### config.mk
export PLATFORM = ihp-sg13g2
export DESIGN_NAME = ad_clock_gen
export DESIGN_NICKNAME = d
export VERILOG_FILES = /design/src/rtl/ad_clock_pkg.sv /design/src/rtl/ad_clock_lockdet.sv /design/src/rtl/ad_clock_gen.sv
export SDC_FILE = /design/constraint.sdc
export NUM_CORES = 1
export LEC_CHECK = 0
export ABC_AREA = 1
export BUFFER_PORTS_ARGS = -buffer_cell sg13g2_buf_2
export CAP_MARGIN = 20
export CORE_MARGIN = 35
export CORE_UTILIZATION = 24
export CTS_CLUSTER_SIZE = 6
export DETAILED_ROUTE_END_ITERATION = 10
export SETUP_SLACK_MARGIN = 0.02
export SLEW_MARGIN = 20
export SYNTH_ARGS = -nofsm -noshare
export SYNTH_HDL_FRONTEND = slang
export SYNTH_HIERARCHICAL = 1
export SYNTH_SLANG_ARGS = --single-unit
### constraint.sdc
create_clock -name clk_tb -period 1 [get_ports clk_tb]
set_input_delay 0.05 -clock clk_tb [delete_from_list [all_inputs] [get_ports clk_tb]]
set_output_delay 0.05 -clock clk_tb [all_outputs]
set_load 0.03 [all_outputs]
### src/rtl/ad_clock_pkg.sv
// Shared defaults for the ADC front-end clock manager.
package ad_clock_pkg;

  localparam int DEF_EXP_PERIOD = 10;  // 20 ns clkin1 period at 2 ns clk_tb
  localparam int DEF_PERIOD_TOL = 1;
  localparam int DEF_LOCK_CNT   = 16;
  localparam int DEF_TIMEOUT    = 32;
  localparam int DEF_OUT_HALF   = 8;

  // Counter width able to hold the timeout value; never narrower than 8 bits.
  function automatic int cnt_w_for(input int timeout);
    int w;
    w = $clog2(timeout + 1);
    return (w < 8) ? 8 : w;
  endfunction

endpackage

### src/rtl/ad_clock_lockdet.sv
// Lock detector: synchronizes clkin1, measures its period in clk_tb cycles
// and asserts pll_lock after enough consecutive in-tolerance periods.
module ad_clock_lockdet
  import ad_clock_pkg::*;
#(
  parameter int EXP_PERIOD = DEF_EXP_PERIOD,
  parameter int PERIOD_TOL = DEF_PERIOD_TOL,
  parameter int LOCK_CNT   = DEF_LOCK_CNT,
  parameter int TIMEOUT    = DEF_TIMEOUT,
  parameter int CNT_W      = cnt_w_for(DEF_TIMEOUT)
) (
  input  logic clk_tb,
  input  logic rst_n,
  input  logic clkin1,
  output logic pll_lock
);

  localparam int GW = $clog2(LOCK_CNT + 1);
  localparam logic [CNT_W-1:0] TMO      = CNT_W'(TIMEOUT);
  localparam logic [GW-1:0]    GOOD_MAX = GW'(LOCK_CNT);
  localparam logic [CNT_W:0]   P_LO     = (CNT_W+1)'(EXP_PERIOD - PERIOD_TOL);
  localparam logic [CNT_W:0]   P_HI     = (CNT_W+1)'(EXP_PERIOD + PERIOD_TOL);

  logic             sync_p0, sync_p1, sync_p2;
  logic             seen;
  logic [CNT_W-1:0] per_cnt;
  logic [CNT_W:0]   per_smp;
  logic [GW-1:0]    good_cnt;
  logic             rise, eval, in_tol, at_tmo, drop;

  // Measured period includes the edge cycle itself; one extra bit keeps
  // TIMEOUT+1 representable so a saturated count reads as out of tolerance.
  assign per_smp = {1'b0, per_cnt} + (CNT_W+1)'(1);
  assign rise    = sync_p1 & ~sync_p2;
  assign eval    = rise & seen;
  assign in_tol  = (per_smp >= P_LO) && (per_smp <= P_HI);
  assign at_tmo  = (per_cnt == TMO);
  assign drop    = pll_lock & (at_tmo | (eval & ~in_tol));

  // Two-flop synchronizer plus an edge-detect flop.
  always_ff @(posedge clk_tb or negedge rst_n) begin
    if (!rst_n) {sync_p2, sync_p1, sync_p0} <= 3'b000;
    else        {sync_p2, sync_p1, sync_p0} <= {sync_p1, sync_p0, clkin1};
  end

  // Period counter: cleared on each rise, saturating at the timeout.
  always_ff @(posedge clk_tb or negedge rst_n) begin
    if (!rst_n) begin
      per_cnt <= '0;
      seen    <= 1'b0;
    end else if (rise) begin
      per_cnt <= '0;
      seen    <= 1'b1;
    end else if (!at_tmo) begin
      per_cnt <= per_cnt + CNT_W'(1);
    end
  end

  // Consecutive good-period counter; any bad period or loss restarts it.
  always_ff @(posedge clk_tb or negedge rst_n) begin
    if (!rst_n)      good_cnt <= '0;
    else if (drop)   good_cnt <= '0;
    else if (eval) begin
      if (!in_tol)                   good_cnt <= '0;
      else if (good_cnt != GOOD_MAX) good_cnt <= good_cnt + GW'(1);
    end
  end

  // Lock flag: set once the streak is complete, cleared on timeout or bad period.
  always_ff @(posedge clk_tb or negedge rst_n) begin
    if (!rst_n)        pll_lock <= 1'b0;
    else if (pll_lock) pll_lock <= ~drop;
    else               pll_lock <= (good_cnt == GOOD_MAX);
  end

endmodule

### src/rtl/ad_clock_gen.sv
// Soft clock manager: lock detection on clkin1 and a gated, divided
// ADC sample clock derived from clk_tb.
module ad_clock_gen
  import ad_clock_pkg::*;
#(
  parameter int EXP_PERIOD = DEF_EXP_PERIOD,
  parameter int PERIOD_TOL = DEF_PERIOD_TOL,
  parameter int LOCK_CNT   = DEF_LOCK_CNT,
  parameter int TIMEOUT    = DEF_TIMEOUT,
  parameter int OUT_HALF   = DEF_OUT_HALF,
  parameter int CNT_W      = cnt_w_for(TIMEOUT)
) (
  input  logic clk_tb,
  input  logic rst_n,
  input  logic clkin1,
  output logic clkout0,
  output logic pll_lock
);

  localparam int DW = (OUT_HALF > 1) ? $clog2(OUT_HALF) : 1;
  localparam logic [DW-1:0] DIV_LAST = DW'(OUT_HALF - 1);

  logic [DW-1:0] div_cnt;

  ad_clock_lockdet #(
    .EXP_PERIOD (EXP_PERIOD),
    .PERIOD_TOL (PERIOD_TOL),
    .LOCK_CNT   (LOCK_CNT),
    .TIMEOUT    (TIMEOUT),
    .CNT_W      (CNT_W)
  ) u_lockdet (
    .clk_tb   (clk_tb),
    .rst_n    (rst_n),
    .clkin1   (clkin1),
    .pll_lock (pll_lock)
  );

  // Half-period divider; held in its idle state whenever lock is absent.
  always_ff @(posedge clk_tb or negedge rst_n) begin
    if (!rst_n) begin
      div_cnt <= '0;
      clkout0 <= 1'b0;
    end else if (!pll_lock) begin
      div_cnt <= '0;
      clkout0 <= 1'b0;
    end else if (div_cnt == DIV_LAST) begin
      div_cnt <= '0;
      clkout0 <= ~clkout0;
    end else begin
      div_cnt <= div_cnt + DW'(1);
    end
  end

endmodule

==> results of run 1 <==
## cells in the mapped netlist
library cell  count
nor4_1            1
inv_1            14
nor3_2            1
nor2_1           16
nor2_2            1
nand4_1           1
a21oi_1           3
and3_1            1
nor2b_2           1
a22oi_1           1
nor2b_1           2
dfrbpq_1         22
nand3_1           9
nand2_2           9
a21oi_2           1
nand2b_1          1
nand2_1          17
nor3_1           11
o21ai_1           2
inv_2             2
## power by group through the flow
stage                     clock (mW)  sequential [mW]  combinational [mW]
final                          0.374             1.27               0.128
after floorplan                    0             1.28              0.0748
after detailed placement           0             1.28               0.116
after global routing           0.433             1.28               0.144
after global placement             0             1.28               0.117
after CTS                      0.393             1.27               0.123
## final timing paths
| check | start | end | cells after the start |
|---|---|---|---|
| setup reg to reg | u_lockdet/per_cnt[0] | u_lockdet/good_cnt[4] | 10 |
| max in group asynchronous | rst_n | clkout0 | 2 |
| min in group clk_tb | u_lockdet/sync_p0 | u_lockdet/sync_p1 | 0 |
| hold / removal | rst_n | u_lockdet/good_cnt[1] | 1 |
| hold reg to reg | u_lockdet/sync_p0 | u_lockdet/sync_p1 | 0 |
| setup / recovery | u_lockdet/per_cnt[0] | u_lockdet/good_cnt[4] | 10 |
## per-stage QoR
step / utilization (%) / setup WS, ns / cells / setup TNS [ns]
floorplan: - / 0.0492 / 116 / 0
global placement: 26.9 / 0.00574 / 129 / 0
detailed placement: 26.9 / 0.00897 / 129 / 0
CTS: 28.8 / 0.0373 / 140 / 0
global route: 29.4 / -0.0523 / 143 / -0.258
finish: 29.4 / 0.0419 / 143 / 0
## worst max-delay path: cells and delay by family, from the launching register on
family                 cells  cell delay (ns)
AND/OR/NAND/NOR            8             0.49
buffers and inverters      2             0.15
flip-flops                 1             0.20
## cells in the final DEF (no fill, tap or decap), drive strengths merged, types with 2 or more instances in the layout
cell type   n
a21oi       4
buf        24
dfrbpq     22
inv        18
nand2      26
nand3       9
nor2       17
nor2b       3
nor3       12
o21ai       2
## metal layers
| layer | GRT usage [%] | wire length (um) | up-vias |
|---|---|---|---|
| Metal1 | - | - | 446 |
| Metal2 | 3.34 | 1370 | 341 |
| Metal3 | 3.05 | 1280 | 19 |
| Metal4 | 0 | 92 | 0 |
| Metal5 | 0 | 0 | - |
## cells by family after synthesis
| family | synth area share, % |
|---|---|
| compound gates | 3.80 |
| buf+inv | 4.88 |
| flops | 58.0 |
| simple gates | 33.4 |
## area by class of cell
class,count,area share [%]
Sequential cell,22,50.6
Inverter,16,4.23
Timing Repair Buffer,20,8.20
Clock buffer,5,3.38
Clock inverter,2,0.507
Multi-Input combinational cell,78,33.1
## what timing repair did
item | CTS | global route
setup buffers | 3 | 3
hold buffers | 1 | 0
endpoints found under the hold margin | 1 | 0
cloned | 0 | 0
gates resized for setup | 4 | 5
pin swaps | 0 | 4
setup endpoints to repair | 6 | 7
==> results.txt, run 1 <==
run status - complete, no violations
Ports - 5
Layout area overhead - 15.4%
largest net degree at the start of global routing - 9
flop2flop setup slack - 0.04 ns
Clock Power Share - 21.1%
Setup violations, final - 0
grt ovf - 0
area of the multi-input gates - 709 um^2
CP cell instances - nor2_1 > inv_1 > nor3_2 > nand2_1 > nand2_2 > nand2_2 > nand2_2 > buf_4 > nand3_1 > nand2_1
RSZ-0062 raised after global routing - yes
CTS Buf Count - 5
final hold vios - 0
starting density of the core - 25.5%
CTS root buf - buf_4
WL/cell - 19.2 um
# port buffers - 4
post-synthesis sequential area ratio - 58.0%
n_taps - 0
#FFs+latches synth - 22
Pleak - 329 nW
most frequent CP cell - nand2_2
NumNets Final - 146
cells after synthesis - 116
clk buf depth - 2
crit path max-delay cell type - dfrbpq_2
CP Capture Type - register
startpoint types - register
Clk Latency, worst-skew pair - 0.19 ns
clock sinks - 22
Post-Syn Area - 0.00186 mm^2
initial drt markers - 66
H-tree levels - 2
Syn. warnings - 4
clock skew - 0.00625 ns
Slew Limit Fails - 0
n_diodes - 0
WP data arrival - 1.03 ns
required time of the critical path - 1.07 ns
pwr dens - 828 mW/mm^2
row count - 22
synth unique cells - 20
CP Class - register to register
initial antenna violation count - 0
maximum clock rate - 1.04 GHz
Placement Cell Area - 0.00196 mm^2
internal power - 1.49 mW
number of flip-flops under the largest register name - 8
routed via count - 806
post-route clock period utilization - 95.8%
Reg area - 0.00109 mm^2
Final ANT Viol Nets - 0
Final Instance Area - 0.00215 mm^2
core footprint - 0.00730 mm^2
Syn Nets - 119
first-pass GRT wire length - 4.37 mm
GRT Total Usage - 1.59%
Die Span X - 158 um
Detail Placement HPWL - 1.94 mm
clock-pin slew on the worst setup and hold paths - 0.05 ns
Initial DRT Pass Iterations - 4
maximum VDD drop - 30.8 mV
Die Area - 0.0250 mm^2
Max-slew headroom - 92.2%
FILL cells - 497
worst-path fanout max - 4
Max stage delay on crit path - 0.20 ns
largest registers - u_lockdet/per_cnt x8, u_lockdet/good_cnt x5, div_cnt x3
min Tclk post-route - 0.958 ns
Hold Crit Class - input port to async pin
synthesized area per cell - 16.0 um^2
top cells by area, synth - dfrbpq_1 58%, nand2_1 6.6%, nor2_1 6.2%
max-fanout violation count - 0
Net Sw Power - 0.283 mW
Synth top area share - 58.0%
routed wire length - 2.75 mm
CTS tree - done
routed vias/inst - 5.64
post-synth top area cell - dfrbpq_1
Comb power frac - 7.2%
switching part of the total - 15.9%
Power, Total - 1.78 mW
Worst-Margin Slew - 0.196 ns
Seq pwr share - 71.7%
Die Y - 158 um
Placer Congestion - 0.469
share of layout cells above drive strength 1 - 24.5%
drt drc - 0
maxcap violations - 0
hold_ws - 0.0597 ns
vias in the first global route - 810
Top reg by flops - u_lockdet/per_cnt
Note: power is estimated with default switching activity, not from simulation.
==> inputs of run 2 (changes only) <==
ABC_AREA = not set   (was 1)
CTS_BUF_LIST = sg13g2_buf_8   (was not set)
==> run 2 against run 1 <==
Combinational power grew 73%. Critical endpoint is now u_lockdet/good_cnt[1]. Critical path depth shrank 6. Sequential power grew 5%. Die area grew 0.27%. Worst setup slack lost 0.069 ns. Clock skew shrank 0.0038 ns. The flow now finishes with violations (negative setup slack). Critical path type unchanged. Total power grew 21%. Final cell count shrank 14%. Synthesized cell count shrank 16%. Worst hold slack gained 0.099 ns.
==> results.txt, run 2 <==
run status - finished with violations
failing checks - negative setup slack
Reg area - 0.00108 mm^2
flop2flop setup slack - -0.03 ns
worst-path fanout max - 4
CP Capture Type - register
n_taps - 0
Syn. warnings - 4
area of the multi-input gates - 780 um^2
Die Area - 0.0250 mm^2
routed via count - 738
Clk Latency, worst-skew pair - 0.14 ns
final hold vios - 0
CP Class - register to register
synth unique cells - 27
Pleak - 329 nW
first-pass GRT wire length - 4.41 mm
pre-CTS setup slack - -0.0243 ns
CTS tree - done
H-tree levels - 2
synthesized area per cell - 19.1 um^2
Syn Nets - 101
maxcap violations - 0
Power, Total - 2.15 mW
initial drt markers - 30
post-synthesis sequential area ratio - 57.7%
initial antenna violation count - 0
#FFs+latches synth - 22
routed wire length - 2.81 mm
Die Span X - 158 um
# port buffers - 4
top cells by area, synth - dfrbpq_1 58%, and2_1 5.8%, xnor2_1 3.9%
WL/cell - 22.8 um
FILL cells - 502
DR WL Metal4 - 48 um
row count - 22
most frequent cells in the layout - 22 x dfrbpq_1, 14 x buf_1, 12 x and2_1
highest metal used - Metal4
drt drc - 0
Slew Limit Fails - 0
maximum VDD drop - 3.82 mV
number of flip-flops under the largest register name - 8
core footprint - 0.00730 mm^2
clk buf depth - 2
starting density of the core - 25.6%
clock-pin slew on the worst setup and hold paths - 0.03 ns
clock skew - 0.00248 ns
most common cell in the netlist - dfrbpq_1
NumNets Final - 126
largest registers - u_lockdet/per_cnt x8, u_lockdet/good_cnt x5, div_cnt x3
min Tclk post-route - 1.03 ns
Max-slew headroom - 90.7%
cells after synthesis - 98
Top FF cell, synth - dfrbpq_1
Initial DRT Pass Iterations - 4
post-route clock period utilization - 103%
Final ANT Viol Nets - 0
most frequent cells after synthesis - 22 x dfrbpq_1, 12 x and2_1, 7 x nor2_1
worst setup margin - -0.0271 ns
startpoint types - register
RSZ-0062 raised after global routing - yes
WP data arrival - 1.03 ns
GRT Total Usage - 1.60%
Top reg by flops - u_lockdet/per_cnt
clock sinks - 22
CTS root buf - buf_8
largest net degree at the start of global routing - 9
maximum clock rate - 0.974 GHz
WL Metal3 - 1.26 mm
share of layout cells above drive strength 1 - 13.0%
grt ovf - 0
Setup violations, final - 3
Ports - 5
required time of the critical path - 1.01 ns
TNS Setup - -0.0352 ns
post-synth top area cell - dfrbpq_1
Detail Placement HPWL - 2.02 mm
Post-Syn Area - 0.00187 mm^2
commonest non-fill, non-tap cell in the layout - dfrbpq_1
Layout area overhead - 15.3%
Hold Crit Class - input port to async pin
max-fanout violation count - 0
Die Y - 158 um
routed vias/inst - 6.00
vias in the first global route - 764
pwr dens - 996 mW/mm^2
Synth top area share - 57.7%
CTS Buf Count - 5
Placer Congestion - 0.474
Metal2 wire length - 1.50 mm
n_diodes - 0
Worst-Margin Slew - 0.234 ns
run 2: cell types whose count changed in the layout (fill, tap and decap cells not counted), moves of 8 or more:
cell,delta
nor2_1,-8
nand2_1,-12
and2_1,+12
inv_1,-13
nor3_1,-8
nand2_2,-9
run 2: final cells by class:
cell class	count	area share [%]
repair buffers	20	7.58
clock inverters	2	0.505
flip-flops and latches	22	50.0
inverters	1	0.253
clock buffers	5	5.47
multi-input cells	73	36.2
run 2: through the flow:
stage,hold slack (ns),cells,util [%],cell area (um^2)
floorplan,0.0822,98,-,1870
global placement,0.143,114,27.2,1990
detailed placement,0.147,114,27.2,1990
CTS,0.156,123,29.4,2150
global route,0.156,123,29.5,2160
finish,0.158,123,29.5,2160
run 2: cells by family (layout without fill, tap and decap cells):
kind of cell / Yosys count / in the layout / share of synthesized area, %
xor+xnor: 10 / 10 / 7.77
flops: 22 / 22 / 57.7
buf+inv: 3 / 28 / 1.46
compound gates: 10 / 10 / 5.43
simple gates: 51 / 51 / 25.7
mux: 2 / 2 / 1.94
run 2: worst max-delay path, cell delays in order (launching register included):
cell,delay (ns)
dfrbpq_1,0.17
or4_1,0.24
or3_2,0.22
a21o_2,0.16
o21ai_1,0.10
run 2: what timing repair did:
action                     4_1_cts  5_1_grt
pin swaps                        4        2
hold buffers                     1        0
hold endpoints to repair         1        0
setup endpoints to repair        4        7
setup buffers                    1        0
resized for setup                1        2
run 2: final timing paths:
path	cells past startpoint	startpoint	to
max	4	u_lockdet/per_cnt[2]	u_lockdet/good_cnt[1]
min	1	rst_n	div_cnt[2]
max reg2reg	4	u_lockdet/per_cnt[2]	u_lockdet/good_cnt[1]
min reg2reg	0	u_lockdet/sync_p0	u_lockdet/sync_p1
max in group asynchronous	2	rst_n	u_lockdet/sync_p1
min in group clk_tb	0	u_lockdet/sync_p0	u_lockdet/sync_p1
run 2: report_power, final:
group          total, mW  switching (mW)  internal, mW
Clock              0.597           0.222         0.374
Sequential          1.33          0.0462          1.28
Combinational      0.222           0.113         0.109
Total               2.15           0.381          1.77
run 2: routing by layer:
layer   GRT usage (%)  up-vias
Metal5              0        -
Metal2           3.72      321
Metal1              -      405
Metal3           2.78       12
Metal4              0        0
==> inputs of run 3 (changes only) <==
BUFFER_PORTS_ARGS = -buffer_cell sg13g2_buf_4   (was -buffer_cell sg13g2_buf_2)
CELL_PAD_IN_SITES_DETAIL_PLACEMENT = 1   (was not set)
CELL_PAD_IN_SITES_GLOBAL_PLACEMENT = 1   (was not set)
GPL_ROUTABILITY_DRIVEN = 0   (was not set)
PLACE_DENSITY_LB_ADDON = 0.1   (was not set)
==> run 3 against run 2 <==
The flow still finishes with violations (negative setup slack). Via count up 1.8%. Total power is 0.80% higher. Final cell count grew 1.6%. Largest power group unchanged. Highest routed layer is now Metal3.
==> results.txt, run 3 (same netlist as run 2, synthesis figures left out) <==
Worst-Margin Slew - 0.236 ns
routed vias/inst - 6.01
CP Class - register to register
grt ovf - 0
pwr dens - 983 mW/mm^2
final hold vios - 0
Top delay family on crit path - simple AND/OR/NAND/NOR gates
CTS root buf - buf_8
clock skew - 0.00152 ns
initial antenna violation count - 0
Final ANT Viol Nets - 0
worst setup margin - -0.0297 ns
Net Sw Power - 0.394 mW
failing checks - negative setup slack
internal power - 1.77 mW
routed via count - 751
vias in the first global route - 835
post-route clock period utilization - 103%
most frequent CP cell - or4_1
WL/cell - 24.3 um
# port buffers - 4
number of flip-flops under the largest register name - 8
Top reg by flops - u_lockdet/per_cnt
Seq pwr share - 61.4%
maximum VDD drop - 4.37 mV
Die Area - 0.0250 mm^2
Power, Total - 2.16 mW
clock sinks - 22
Comb power frac - 10.9%
switching part of the total - 18.2%
maximum clock rate - 0.971 GHz
run status - finished with violations
Pleak - 318 nW
flop2flop setup slack - -0.03 ns
Die Y - 158 um
Clock Power Share - 27.7%
CTS Buf Count - 5
crit path max-delay cell type - or4_1
Max-slew headroom - 90.6%
largest registers - u_lockdet/per_cnt x8, u_lockdet/good_cnt x5, div_cnt x3
fin util - 30.2%
max-fanout violation count - 0
hold_ws - 0.122 ns
share of layout cells above drive strength 1 - 15.2%
TNS Setup - -0.0841 ns
CTS tree - done
WP data arrival - 1.04 ns
Setup violations, final - 5
Ports - 5
Final Instance Area - 0.00220 mm^2
n_taps - 0
routed wire length - 3.04 mm
n_diodes - 0
clk buf depth - 2
FF-to-FF path depth - 4
initial drt markers - 25
min Tclk post-route - 1.03 ns
drt drc - 0
clock-pin slew on the worst setup and hold paths - 0.03 ns
NumNets Final - 128
row count - 22
Die Span X - 158 um
Detail Placement HPWL - 2.20 mm
required time of the critical path - 1.01 ns
Clk Latency, worst-skew pair - 0.14 ns
CP cell instances - or4_1 > or4_1 > a21o_2 > o21ai_1
core footprint - 0.00730 mm^2
FF-to-FF End - u_lockdet/good_cnt[3]
GRT Total Usage - 1.77%
Buf/Inv on CP - 0
Placement Cell Area - 0.00200 mm^2
maxcap violations - 0
RSZ-0062 raised after global routing - yes
worst-path fanout max - 4
Hold Crit Class - input port to async pin
H-tree levels - 2
most frequent cells in the layout - 22 x dfrbpq_1, 14 x buf_1, 12 x and2_1
CP Capture Type - register
starting density of the core - 25.6%
Layout area overhead - 17.9%
startpoint types - register
largest net degree at the start of global routing - 9
Slew Limit Fails - 0
first-pass GRT wire length - 4.98 mm
commonest non-fill, non-tap cell in the layout - dfrbpq_1
r2r startpoint - u_lockdet/per_cnt[4]
Max stage delay on crit path - 0.25 ns
Initial DRT Pass Iterations - 3
## run 3: area by class of cell
class                   count  area [um^2]
clock buffers               5          118
clock inverters             2         10.9
fillers                   531         5100
inverters                   1         5.44
multi-input cells          73          787
flip-flops and latches     22         1080
repair buffers             22          203
## run 3: worst max path at each step
| stage | from | end | slack (ns) | cells after the start |
|---|---|---|---|---|
| after floorplan | u_lockdet/per_cnt[2] | u_lockdet/good_cnt[1] | -0.03 | 5 |
| after global placement | u_lockdet/per_cnt[2] | u_lockdet/good_cnt[1] | -0.008 | 4 |
| after detailed placement | u_lockdet/per_cnt[2] | u_lockdet/good_cnt[3] | -0.05 | 4 |
| after CTS | u_lockdet/per_cnt[4] | u_lockdet/good_cnt[3] | -0.05 | 4 |
| after global routing | u_lockdet/per_cnt[4] | u_lockdet/good_cnt[3] | -0.07 | 4 |
| final | u_lockdet/per_cnt[4] | u_lockdet/good_cnt[3] | -0.03 | 4 |
## run 3: repair_timing
| item | CTS | global route |
|---|---|---|
| setup buffers | 2 | 2 |
| setup endpoints to repair | 5 | 7 |
| hold buffers | 1 | 0 |
| resized for setup | 2 | 4 |
| pin swaps | 5 | 3 |
| hold endpoints to repair | 1 | 0 |
## run 3: power by group through the flow
stage	combinational, mW	clock [mW]	sequential, mW
6_report	0.235	0.600	1.33
5_1_grt	0.256	0.645	1.34
4_1_cts	0.226	0.615	1.33
3_5_place_dp	0.209	0	1.34
3_3_place_gp	0.209	0	1.34
2_1_floorplan	0.137	0	1.33
## run 3: layer usage
metal | track usage (%) | up-vias | routed length, um
Metal1 | - | 409 | -
Metal2 | 4.22 | 342 | 1690
Metal3 | 2.97 | 0 | 1350
Metal4 | 0 | 0 | 0
Metal5 | 0 | - | 0
## run 3: metrics by stage
step,std cells,setup WS [ns]
2_1_floorplan,98,-0.0299
3_3_place_gp,113,-0.00791
3_5_place_dp,113,-0.0454
4_1_cts,123,-0.0481
5_1_grt,125,-0.0723
6_report,125,-0.0297
